==> src/rtl/ext_irq_conditioner.sv <==
// ext_irq_conditioner: synchronize, debounce and edge-detect external interrupt pins.
// Define EXT_IRQ_PENDING_EN for sticky pending bits cleared by irq_ack; otherwise irq_out pulses.
module ext_irq_conditioner #(
    parameter int NUM_CH          = 2,
    parameter int SYNC_STAGES     = 2,
    parameter int DEBOUNCE_CYCLES = 1000
) (
    input  logic                clock,
    input  logic                reset_n,
    input  logic [NUM_CH-1:0]   irq_pin,
    input  logic [2*NUM_CH-1:0] edge_mode,
    input  logic [NUM_CH-1:0]   irq_ack,
    output logic [NUM_CH-1:0]   irq_level,
    output logic [NUM_CH-1:0]   irq_out
);
    localparam int CW = DEBOUNCE_CYCLES > 1 ? $clog2(DEBOUNCE_CYCLES) : 1;
    localparam logic [CW-1:0] CNT_MAX = CW'(DEBOUNCE_CYCLES - 1);

    logic [NUM_CH-1:0] sync_q [SYNC_STAGES];
    logic [NUM_CH-1:0] filt;
    logic [NUM_CH-1:0] filt_d;
    logic [NUM_CH-1:0] ev;

    always_ff @(posedge clock or negedge reset_n) begin
        if (!reset_n) begin
            for (int s = 0; s < SYNC_STAGES; s++) sync_q[s] <= '0;
        end else begin
            sync_q[0] <= irq_pin;
            for (int s = 1; s < SYNC_STAGES; s++) sync_q[s] <= sync_q[s-1];
        end
    end

    for (genvar i = 0; i < NUM_CH; i++) begin : g_ch
        logic [CW-1:0] cnt;
        logic          f;
        logic          s;
        assign s = sync_q[SYNC_STAGES-1][i];
        // any cycle agreeing with the current level restarts the stability count
        always_ff @(posedge clock or negedge reset_n) begin
            if (!reset_n) begin
                cnt <= '0;
                f   <= 1'b0;
            end else if (s == f) begin
                cnt <= '0;
            end else if (cnt == CNT_MAX) begin
                cnt <= '0;
                f   <= s;
            end else begin
                cnt <= cnt + 1'b1;
            end
        end
        assign filt[i] = f;
        assign ev[i]   = (f & ~filt_d[i] & edge_mode[2*i]) | (~f & filt_d[i] & edge_mode[2*i+1]);
    end

    always_ff @(posedge clock or negedge reset_n) begin
        if (!reset_n) filt_d <= '0;
        else          filt_d <= filt;
    end

    assign irq_level = filt;

`ifdef EXT_IRQ_PENDING_EN
    // a coinciding event keeps the bit set over an ack
    always_ff @(posedge clock or negedge reset_n) begin
        if (!reset_n) irq_out <= '0;
        else          irq_out <= ev | (irq_out & ~irq_ack);
    end
`else
    logic unused_ack;
    assign unused_ack = ^irq_ack;

    always_ff @(posedge clock or negedge reset_n) begin
        if (!reset_n) irq_out <= '0;
        else          irq_out <= ev;
    end
`endif

endmodule

==> config.mk <==
export PLATFORM = asap7
export DESIGN_NAME = ext_irq_conditioner
export DESIGN_NICKNAME = d
export VERILOG_FILES = /design/src/rtl/ext_irq_conditioner.sv
export SDC_FILE = /design/constraint.sdc
export NUM_CORES = 1
export LEC_CHECK = 0
export ABC_AREA = 1
export BUFFER_PORTS_ARGS = -buffer_cell BUFx2_ASAP7_75t_R
export CAP_MARGIN = 20
export CELL_PAD_IN_SITES_DETAIL_PLACEMENT = 0
export CELL_PAD_IN_SITES_GLOBAL_PLACEMENT = 1
export CORE_MARGIN = 0.75
export CORE_UTILIZATION = 40
export CORNER = TC
export CTS_BUF_LIST = BUFx16f_ASAP7_75t_R
export CTS_CLUSTER_DIAMETER = 8
export DETAILED_ROUTE_END_ITERATION = 12
export GPL_ROUTABILITY_DRIVEN = 0
export PLACE_DENSITY_LB_ADDON = 0.1
export REMOVE_ABC_BUFFERS = 1
export SYNTH_ARGS = -nofsm -noshare
export SYNTH_HDL_FRONTEND = slang
export SYNTH_SLANG_ARGS = --single-unit
export TNS_END_PERCENT = 100
==> constraint.sdc <==
# times in ps, capacitances in fF
create_clock -name clock -period 290 [get_ports clock]
set_input_delay 43.5 -clock clock [delete_from_list [all_inputs] [get_ports clock]]
set_output_delay 43.5 -clock clock [all_outputs]
set_load 1 [all_outputs]
Yosys cells after proc, flatten, opt, wreduce, memory -nomap -nowiden

Cells that the tools add are included.

$add $sub $neg: 2
Eq/ne operators: 4
Multiplexer cells: 4
Bitwise gates (word level): 16
Reductions and logical operators: 2

Operator list:

| kind                                           | count |
|---|---|
| 2-to-1 mux 10 bit                              | 4 |
| adder 10 x 1 -> 10 bit (second input constant) | 2 |
| equality test 10 bit (second input constant)   | 2 |
| bitwise AND 1 bit                              | 8 |
| inverter 1 bit                                 | 6 |
| AND reduction 2 bit                            | 2 |
| equality test 1 bit                            | 2 |
| bitwise OR 1 bit                               | 2 |

Register bits after elaboration: 30
Input bits: 10
Output and inout port bits: 4
Logic and storage cells: 36

Logic depth before layout (Yosys ltp)

Gate-level depths: netlist of run 1.

Depth in word-level cells: 4
Mapped depth: 6
Depth with buffers taken out: 6

Worst setup path after synthesis of run 1

No wires, ideal clock.

Path kind: register -> register
Start point: register g_ch[0].cnt[3]
End point: register g_ch[0].cnt[6]
Library setup time: 24.2 ps
Data arrival time: 192.7 ps
Required time: 265.8 ps
Slack: 73.1 ps
Stages on the path, launching flop included: 5
Path buffers: 0
Period minus slack after synthesis: 216.9 ps
Cells stage by stage: DFFASRHQNx1 > NOR2x1 > NAND3x2 > XNOR2x2 > NOR2x1

Word-level cells in the longest chain between the ends: 3
Elaborated cells between the ends (all ways): 4
Classes of those cells: add/sub (1); eq/ne (1); mux (2)

Ends and longest elaborated chain:

| item                                                                  | line   | text |
|---|---|---|
| start, declared                                                       | 34     | `logic [CW-1:0] cnt;` |
| start signal, assigned                                                | 49     | `cnt <= cnt + 1'b1;` |
| adder 10 x 1 -> 10 bit / equality test 10 bit (equally long branches) | 49, 45 |  |
| 2-to-1 mux 10 bit (*)                                                 | 45     | `end else if (cnt == CNT_MAX) begin` |
| 2-to-1 mux 10 bit (*)                                                 | 43     | `end else if (s == f) begin` |

Mark *: on every way between the ends. The rest lies on a longest branch, timed or not.
A chain may end at the register's enable or synchronous reset.

Worst setup path in the final report of run 1

Ends and elaborated chain as after synthesis.

==> results of run 1 <==
power by group through the flow:
stage	combinational [mW]	sequential, mW	clock [mW]
finish	0.0152	0.0795	0.177
global route	0.0164	0.0796	0.185
CTS	0.0152	0.0795	0.179
detailed placement	0.0152	0.0807	0
global placement	0.0150	0.0807	0
floorplan	0.0105	0.0805	0
worst min path at each step:
| stage | cells past startpoint | end | start |
|---|---|---|---|
| after detailed placement | 1 | g_ch[0].s$_DFF_PN0_ | sync_q[2]$_DFF_PN0_ |
| final | 1 | sync_q[2]$_DFF_PN0_ | irq_pin[0] |
| after global routing | 1 | sync_q[2]$_DFF_PN0_ | irq_pin[0] |
| after floorplan | 0 | filt_d[0]$_DFF_PN0_ | reset_n |
| after global placement | 1 | g_ch[1].s$_DFF_PN0_ | sync_q[3]$_DFF_PN0_ |
| after CTS | 1 | sync_q[3]$_DFF_PN0_ | irq_pin[1] |
layer usage:
metal	vias to the layer above	global-route usage, %
M5	0	1.65
M3	43	10.7
M7	-	0
M6	0	0
M2	718	12.4
M4	8	2.47
M1	512	-
cells in the mapped netlist (all sizes together):
master | n | area, µm²
TIEHI | 1 | 0.0437
OAI21 | 8 | 0.933
DFFASRHQN | 30 | 11.4
INV | 23 | 1.01
BUF | 2 | 0.146
OR3 | 1 | 0.0875
AO21 | 6 | 0.525
NOR3 | 1 | 0.160
AND2 | 3 | 0.262
OA21 | 1 | 0.102
XOR2 | 3 | 0.481
XNOR2 | 3 | 0.481
AOI21 | 7 | 0.816
NOR2 | 24 | 2.22
NAND3 | 8 | 1.55
NAND2 | 18 | 1.57
AND3 | 8 | 0.700
flip-flops by register name, indices dropped and copies added, names as in the netlist:
name      count
filt_d        2
g_ch.cnt     20
g_ch.f        2
g_ch.s        2
irq_out       2
sync_q        2
worst max-delay path, cell delays in order, from the launching register on:
cell and delay (ps):
DFFASRHQNx1_ASAP7_75t_R 74, NOR2x1_ASAP7_75t_R 42, NAND3x2_ASAP7_75t_R 37, XNOR2x2_ASAP7_75t_R 41, NOR2x1_ASAP7_75t_R 10
through the flow:
stage | area [µm²] | std cells | worst slack (ps)
detailed placement | 26.0 | 239 | 61.2
global placement | 26.0 | 239 | 63.7
floorplan | 23.6 | 174 | 73.1
global route | 27.7 | 247 | 59.0
CTS | 27.7 | 247 | 65.9
finish | 27.7 | 247 | 65.8
layout make-up:
class	count	area share [%]
Tie cell	30	4.73
Clock buffer	5	5.78
Timing Repair Buffer	11	2.89
Inverter	23	3.63
Multi-Input combinational cell	91	35.6
Sequential cell	30	41.0
Tap cell	54	5.68
Clock inverter	3	0.631
cells by family (layout without fill, tap and decap cells):
group	Yosys count	after routing	synth area share, %
simple gates	63	63	29.2
flops	30	30	50.6
compound gates	22	22	10.6
xor+xnor	6	6	4.29
other cells	1	30	0.195
buf+inv	25	42	5.13
==> impl_metrics.ini, run 1 <==
[placement]
detailedPlacementHpwl_um = 227
portBuffers = 11

[die]
initial_cell_density_of_the_core_pct = 41.3
placement_rows = 27
core_area_um2 = 54.3
io_pins = 14
floorplan.die.height_um = 8.99
dieArea_um2 = 80.9
die_x_um = 8.99

[power]
power.ir.vdd_worst_v = 0.00346
total_switching_power_mw = 0.0693
intPower_mw = 0.202
power_density_mw_per_mm2 = 9800
clock_power_share_pct = 65.1
pwr-share-seq_pct = 29.3
power.share.switching_pct = 25.5
power.combinational.fraction_pct = 5.6
power_leakage_nw = 17.5
total_power_consumption_mw = 0.272

[sta]
finalWorstPathRequiredPeriod_ps = 224
final_hold_viol_count = 0
fin_crit_sh_pct = 77.3
setup_viol = 0
worst_pin_slew_ps = 133
finalClockSkew_ps = 2.03
totalNegativeSetupSlack_ps = 0
hold-worst-slack_ps = 7.36
maxClockFrequency_mhz = 4460
setup_repair_after_global_routing_missed_its_margin = false
slew_headroom_pct = 58.4
slew_violations = 0

[synth]
syn_inst = 147
yosys_warnings = 1
synthesized_area_um2 = 22.5
postSynthAreaPerCell_um2 = 0.153
synth_seq_cells = 30
sequential_element_share_of_the_synthesized_area_pct = 50.6
synth_cell_type_count = 19

[global_routing]
first_global_vias = 1268
global_route_wire_length_before_repair_um = 555
grt_overflow_total = 0
globalRouteTotalUtil_pct = 5.55
grt_max_degree = 31

[final_layout]
regArea_um2 = 11.4
final_cell_mix = DFFASRHQNx1_ASAP7_75t_R, TIEHIx1_ASAP7_75t_R, INVx1_ASAP7_75t_R, NOR2x1_ASAP7_75t_R, NAND2x1_ASAP7_75t_R
diodes = 0
synthToLayoutAreaGrowth_pct = 23.5
utilization_pct = 51.0
multi_input_comb_area_um2 = 9.89
fillerInstances = 306
finalNetCount = 202
final_layout_size_suffix_gt1_share_pct = 17.1

[setup_path]
reg2reg_setup_slack_ps = 66
crit_arrival_ps = 244
worstSetupStartpoint = g_ch[0].cnt[3]$_DFF_PN0_
setup.worst_path.start_class = register
data_required_critical_path_ps = 310
worst_r2r_endpoint = g_ch[0].cnt[6]$_DFF_PN0_
worst-path-max-fanout = 5
worst_r2r_path_depth = 4
regToRegStartpoint = g_ch[0].cnt[3]$_DFF_PN0_
timing.critical_path.to_type = register
critical_path_class = reg2reg
worst_setup_path_endpoint = g_ch[0].cnt[6]$_DFF_PN0_

[detailed_routing]
routed_wire_length_per_instance_um = 1.24
dr_wl_m3_um = 154
top_layer_used = M5
wirelength_um = 306
detail_route.iter0.violations = 47
first_pass_iters = 2
total_routed_wire_length_on_the_m2_layer_um = 124
wl_m4_um = 23
via_per_inst = 5.19
detail-route-antenna-nets = 0
num_vias = 1281
route.detailed.drc = 0

[clock_tree]
worstSkewPairLatency_ps = 39
cts_root_buf = BUFx16f_ASAP7_75t_R
tritoncts = done
cts_setup_buffers = 0
clk_pin_slew_worst_paths_ps = 9
clock_sinks = 30
cts-buffers-inserted = 5
cts_hold_repair.buffers = 0
cts_max_path_buffers = 2
cts_htree_levels = 2
cts-resized-gates = 0

[outcome]
run_status = finished clean

[hold_path]
timing.hold.worst.class = in2reg

[flow_run]
timing.max_cap.violations = 0
(Power assumes the default switching activity.)
==> run 2: changes to the inputs <==
==> constraint.sdc (replaced) <==
# times in ps, capacitances in fF
create_clock -name clock -period 200 [get_ports clock]
set_input_delay 30 -clock clock [delete_from_list [all_inputs] [get_ports clock]]
set_output_delay 30 -clock clock [all_outputs]
set_load 1 [all_outputs]
==> impl_metrics.ini, run 2 (synthesized netlist as in run 1, its figures left out) <==
[outcome]
run_status = complete, but fails checks
failed_checks = setup timing

[clock_tree]
clock_sinks = 30
tritoncts = done
cts_root_buf = BUFx16f_ASAP7_75t_R
clk_pin_slew_worst_paths_ps = 9
worstSkewPairLatency_ps = 39
cts_htree_levels = 2
cts-buffers-inserted = 5
cts_max_path_buffers = 2

[sta]
setup_viol = 3
slew_violations = 0
fin_crit_sh_pct = 101
finalWorstPathRequiredPeriod_ps = 203
finalClockSkew_ps = 1.89
slew_headroom_pct = 58.5
final_hold_viol_count = 0
maxClockFrequency_mhz = 4930
setup_repair_after_global_routing_missed_its_margin = true
hold-worst-slack_ps = 10.6
postLayoutSetupSlackWorst_ps = -2.98
worst_pin_slew_ps = 133

[final_layout]
final_cell_mix = BUFx3_ASAP7_75t_R, DFFASRHQNx1_ASAP7_75t_R, TIEHIx1_ASAP7_75t_R, NOR2x1_ASAP7_75t_R, INVx1_ASAP7_75t_R
utilization_pct = 59.3
layout.cells.most_common = BUFx3_ASAP7_75t_R
fillerInstances = 316
finalNetCount = 246
final_layout_size_suffix_gt1_share_pct = 37.1
postLayoutCellArea_um2 = 32.2
number_of_flip_flops_in_the_largest_register = 20
diodes = 0
top_register = g_ch.cnt
finish.cell_count_without_fillers = 291
regArea_um2 = 11.4
synthToLayoutAreaGrowth_pct = 43.5
multi_input_comb_area_um2 = 10.4

[die]
placement_rows = 27
floorplan.die.height_um = 8.99
core_area_um2 = 54.3
initial_cell_density_of_the_core_pct = 41.3
dieArea_um2 = 80.9
io_pins = 14
die_x_um = 8.99

[detailed_routing]
routed_wire_length_per_instance_um = 1.19
via_per_inst = 5.08
total_routed_wire_length_on_the_m2_layer_um = 132
first_pass_iters = 2
wirelength_um = 346
wl_m4_um = 29
dr_wl_m3_um = 179
num_vias = 1479
detail_route.iter0.violations = 30
route.detailed.drc = 0
detail-route-antenna-nets = 0

[power]
power.ir.vdd_worst_v = 0.00507
power_leakage_nw = 26.7
power_density_mw_per_mm2 = 12400

[global_routing]
global_route_wire_length_before_repair_um = 616
grt_overflow_total = 0
globalRouteTotalUtil_pct = 6.10
grt_max_degree = 31
first_global_vias = 1460

[setup_path]
worst_r2r_path_depth = 5
worst-path-max-fanout = 6
crit_arrival_ps = 220
critical_path_class = reg2reg
timing.critical_path.to_type = register
data_required_critical_path_ps = 217
setup.worst_path.start_class = register

[hold_path]
timing.hold.worst.class = in2reg
whs_path_depth = 2

[placement]
postPlaceCellArea_um2 = 28.8
dp.cells = 271
portBuffers = 11
detailedPlacementHpwl_um = 259
post-place-ws_ps = -19.4

[flow_run]
timing.max_cap.violations = 0
==> run 2: path summary, 6_finish.rpt <==
kind / start / endpoint / slack (ps)
worst max-delay path: g_ch[0].cnt[1]$_DFF_PN0_ / g_ch[0].cnt[8]$_DFF_PN0_ / -3
worst min-delay path: irq_pin[0] / sync_q[2]$_DFF_PN0_ / 11
worst max register to register: g_ch[0].cnt[1]$_DFF_PN0_ / g_ch[0].cnt[8]$_DFF_PN0_ / -3
worst min register to register: sync_q[2]$_DFF_PN0_ / g_ch[0].s$_DFF_PN0_ / 46
max in group asynchronous: reset_n / irq_out[1]$_DFF_PN0_ / 158
min in group asynchronous: reset_n / g_ch[1].cnt[9]$_DFF_PN0_ / 14
==> run 2: metrics by stage <==
stage	power (mW)	TNS, ps
2_1_floorplan	0.132	-79.5
3_3_place_gp	0.145	-81.1
3_5_place_dp	0.145	-110
4_1_cts	0.403	-4.67
5_1_grt	0.413	-68.3
6_report	0.401	-4.87
==> run 2: area by class of cell <==
cell class | instances | share of cell area, %
flip-flops and latches | 30 | 35.3
clock buffers | 5 | 4.98
clock inverters | 3 | 0.498
multi-input cells | 91 | 32.2
tie cells | 30 | 4.07
repair buffers | 55 | 14.7
inverters | 23 | 3.39
well taps | 54 | 4.89
==> run 2: repair_timing <==
item                       CTS  global route
hold endpoints to repair     2             0
setup buffers                5             5
hold buffers                 2             0
setup endpoints to repair   12            18
pin swaps                    5             9
resized for setup            2            11
==> run 2: power breakdown <==
group          internal, mW  switching [mW]
Clock                 0.175          0.0791
Sequential            0.111         0.00361
Combinational        0.0122          0.0187
Total                 0.299           0.101
==> run 2: per-layer routing <==
metal | up-vias | global-route usage [%] | part of all wire (%)
M7 | - | 0 | 0
M6 | 0 | 0 | 0
M1 | 601 | - | -
M3 | 53 | 12.7 | 52
M5 | 0 | 1.65 | 1.4
M2 | 818 | 12.6 | 38
M4 | 7 | 2.78 | 8.4
==> run 2: critical path, cell delays in order, from the launching register on <==
cell	delay, ps
DFFASRHQNx1_ASAP7_75t_R	69
NOR2x2_ASAP7_75t_R	35
BUFx3_ASAP7_75t_R	28
NAND2x1_ASAP7_75t_R	8
OA21x2_ASAP7_75t_R	25
NOR3x1_ASAP7_75t_R	14
==> run 3: changes to the inputs <==
--- a/config.mk
+++ b/config.mk
@@ -11,13 +11,14 @@
 export CELL_PAD_IN_SITES_DETAIL_PLACEMENT = 0
 export CELL_PAD_IN_SITES_GLOBAL_PLACEMENT = 1
 export CORE_MARGIN = 0.75
-export CORE_UTILIZATION = 40
+export CORE_UTILIZATION = 44
 export CORNER = TC
 export CTS_BUF_LIST = BUFx16f_ASAP7_75t_R
 export CTS_CLUSTER_DIAMETER = 8
 export DETAILED_ROUTE_END_ITERATION = 12
 export GPL_ROUTABILITY_DRIVEN = 0
 export PLACE_DENSITY_LB_ADDON = 0.1
+export RECOVER_POWER = 100
 export REMOVE_ABC_BUFFERS = 1
 export SYNTH_ARGS = -nofsm -noshare
 export SYNTH_HDL_FRONTEND = slang
==> impl_metrics.ini, run 3 (synthesized netlist as in run 1, its figures left out) <==
[outcome]
run_status = complete, but fails checks
failed_checks = setup timing

[die]
core_area_um2 = 50.0
floorplan.die.height_um = 8.64
initial_cell_density_of_the_core_pct = 44.9
dieArea_um2 = 74.7
placement_rows = 26
io_pins = 14
die_x_um = 8.64

[setup_path]
crit_arrival_ps = 222
data_required_critical_path_ps = 216
setup.worst_path.start_class = register
critical_path_class = reg2reg
worst-path-max-fanout = 6
worst_r2r_path_depth = 4
timing.critical_path.to_type = register

[placement]
dp.cells = 270
portBuffers = 11
postPlaceCellArea_um2 = 28.8
detailedPlacementHpwl_um = 263

[detailed_routing]
num_vias = 1492
detail_route.iter0.violations = 29
wirelength_um = 355
detail-route-antenna-nets = 0
routed_wire_length_per_instance_um = 1.23
route.detailed.drc = 0
via_per_inst = 5.16
first_pass_iters = 3

[final_layout]
finish.cell_count_without_fillers = 289
layout.cells.most_common = BUFx3_ASAP7_75t_R
number_of_flip_flops_in_the_largest_register = 20
final_layout_size_suffix_gt1_share_pct = 36.3
final_cell_mix = BUFx3_ASAP7_75t_R, DFFASRHQNx1_ASAP7_75t_R, TIEHIx1_ASAP7_75t_R, INVx1_ASAP7_75t_R, BUFx2_ASAP7_75t_R
postLayoutCellArea_um2 = 32.0
synthToLayoutAreaGrowth_pct = 42.7
finalNetCount = 246
diodes = 0
top_register = g_ch.cnt

[global_routing]
globalRouteTotalUtil_pct = 6.38
first_global_vias = 1488
global_route_wire_length_before_repair_um = 606
grt_overflow_total = 0
grt_max_degree = 31

[clock_tree]
cts_root_buf = BUFx16f_ASAP7_75t_R
cts_max_path_buffers = 2
clk_pin_slew_worst_paths_ps = 10
tritoncts = done
cts_htree_levels = 2
clock_sinks = 30
worstSkewPairLatency_ps = 40
cts-buffers-inserted = 5

[sta]
totalNegativeSetupSlack_ps = -26.3
fin_crit_sh_pct = 103
setup_repair_after_global_routing_missed_its_margin = true
finalWorstPathRequiredPeriod_ps = 205
final_hold_viol_count = 0
postLayoutSetupSlackWorst_ps = -5.19
worst_pin_slew_ps = 132
hold-worst-slack_ps = 9.59
maxClockFrequency_mhz = 4870
setup_viol = 10
slew_violations = 0
slew_headroom_pct = 58.8
finalClockSkew_ps = 2.77

[power]
power_leakage_nw = 25.8
total_power_consumption_mw = 0.399
power_density_mw_per_mm2 = 12500
power.ir.vdd_worst_v = 0.00622

[flow_run]
timing.max_cap.violations = 0

[hold_path]
whs_path_depth = 2
timing.hold.worst.class = in2reg
[run 3: changes by cell type in the layout (fill, tap and decap cells not counted)]
cell / previous run / this run
BUFx2_ASAP7_75t_R: 13 / 18
INVx1_ASAP7_75t_R: 18 / 22
INVx2_ASAP7_75t_R: 8 / 4
BUFx3_ASAP7_75t_R: 40 / 37
BUFx6f_ASAP7_75t_R: 2 / 0
NOR2x1_ASAP7_75t_R: 19 / 17
NOR2x2_ASAP7_75t_R: 5 / 7
[run 3: what timing repair did]
item | in CTS | in global routing
pin swaps | 6 | 16
hold buffers | 2 | 0
resized for setup | 1 | 12
setup buffers | 3 | 6
endpoints found under the setup margin | 12 | 17
hold endpoints to repair | 2 | 0
[run 3: per-layer routing]
layer,GRT usage (%),vias to the layer above,wire length [µm]
M1,-,600,-
M6,0,0,0
M2,12.0,845,127
M5,2.69,0,15
M4,2.02,18,12
M7,0,-,0
M3,14.2,29,200
[run 3: path summary, 6_finish.rpt]
check                                              start                       end  slack, ps
worst max-delay path            g_ch[0].cnt[0]$_DFF_PN0_  g_ch[0].cnt[9]$_DFF_PN0_         -5
worst min-delay path                          irq_pin[1]       sync_q[3]$_DFF_PN0_         10
worst min register to register       sync_q[3]$_DFF_PN0_       g_ch[1].s$_DFF_PN0_         49
worst max register to register  g_ch[0].cnt[0]$_DFF_PN0_  g_ch[0].cnt[9]$_DFF_PN0_         -5
min in group asynchronous                        reset_n  g_ch[1].cnt[5]$_DFF_PN0_         14
max in group asynchronous                        reset_n  g_ch[0].cnt[3]$_DFF_PN0_        158
[run 3: cell type report]
cell class / instances / area [µm²]
fillers: 273 / 18.0
flip-flops and latches: 30 / 11.4
multi-input cells: 91 / 10.5
repair buffers: 55 / 4.55
clock buffers: 5 / 1.60
well taps: 52 / 1.52
tie cells: 30 / 1.31
inverters: 23 / 1.04
clock inverters: 3 / 0.160
[run 3: metrics by stage]
stage	utilization, %	worst slack (ps)
finish	64.0	-5.19
global route	64.0	-9.43
CTS	62.0	-3.84
detailed placement	57.5	-12.3
global placement	57.5	-6.99
floorplan	-	-16.9
[run 3: where the power goes]
part	leakage [nW]	internal (mW)	switching (mW)	total, mW
logic	18.7	0.0123	0.0185	0.0308
clock network	2.69	0.175	0.0780	0.253
registers	4.47	0.111	0.00387	0.115
total	25.8	0.299	0.100	0.399
[run 3: worst max-delay path, cell delays in order, from the launching register on]
cell and delay (ps):
DFFASRHQNx1_ASAP7_75t_R 68, NOR2x2_ASAP7_75t_R 31, NAND3x2_ASAP7_75t_R 25, OAI21x1_ASAP7_75t_R 34
AOI21x1_ASAP7_75t_R 22
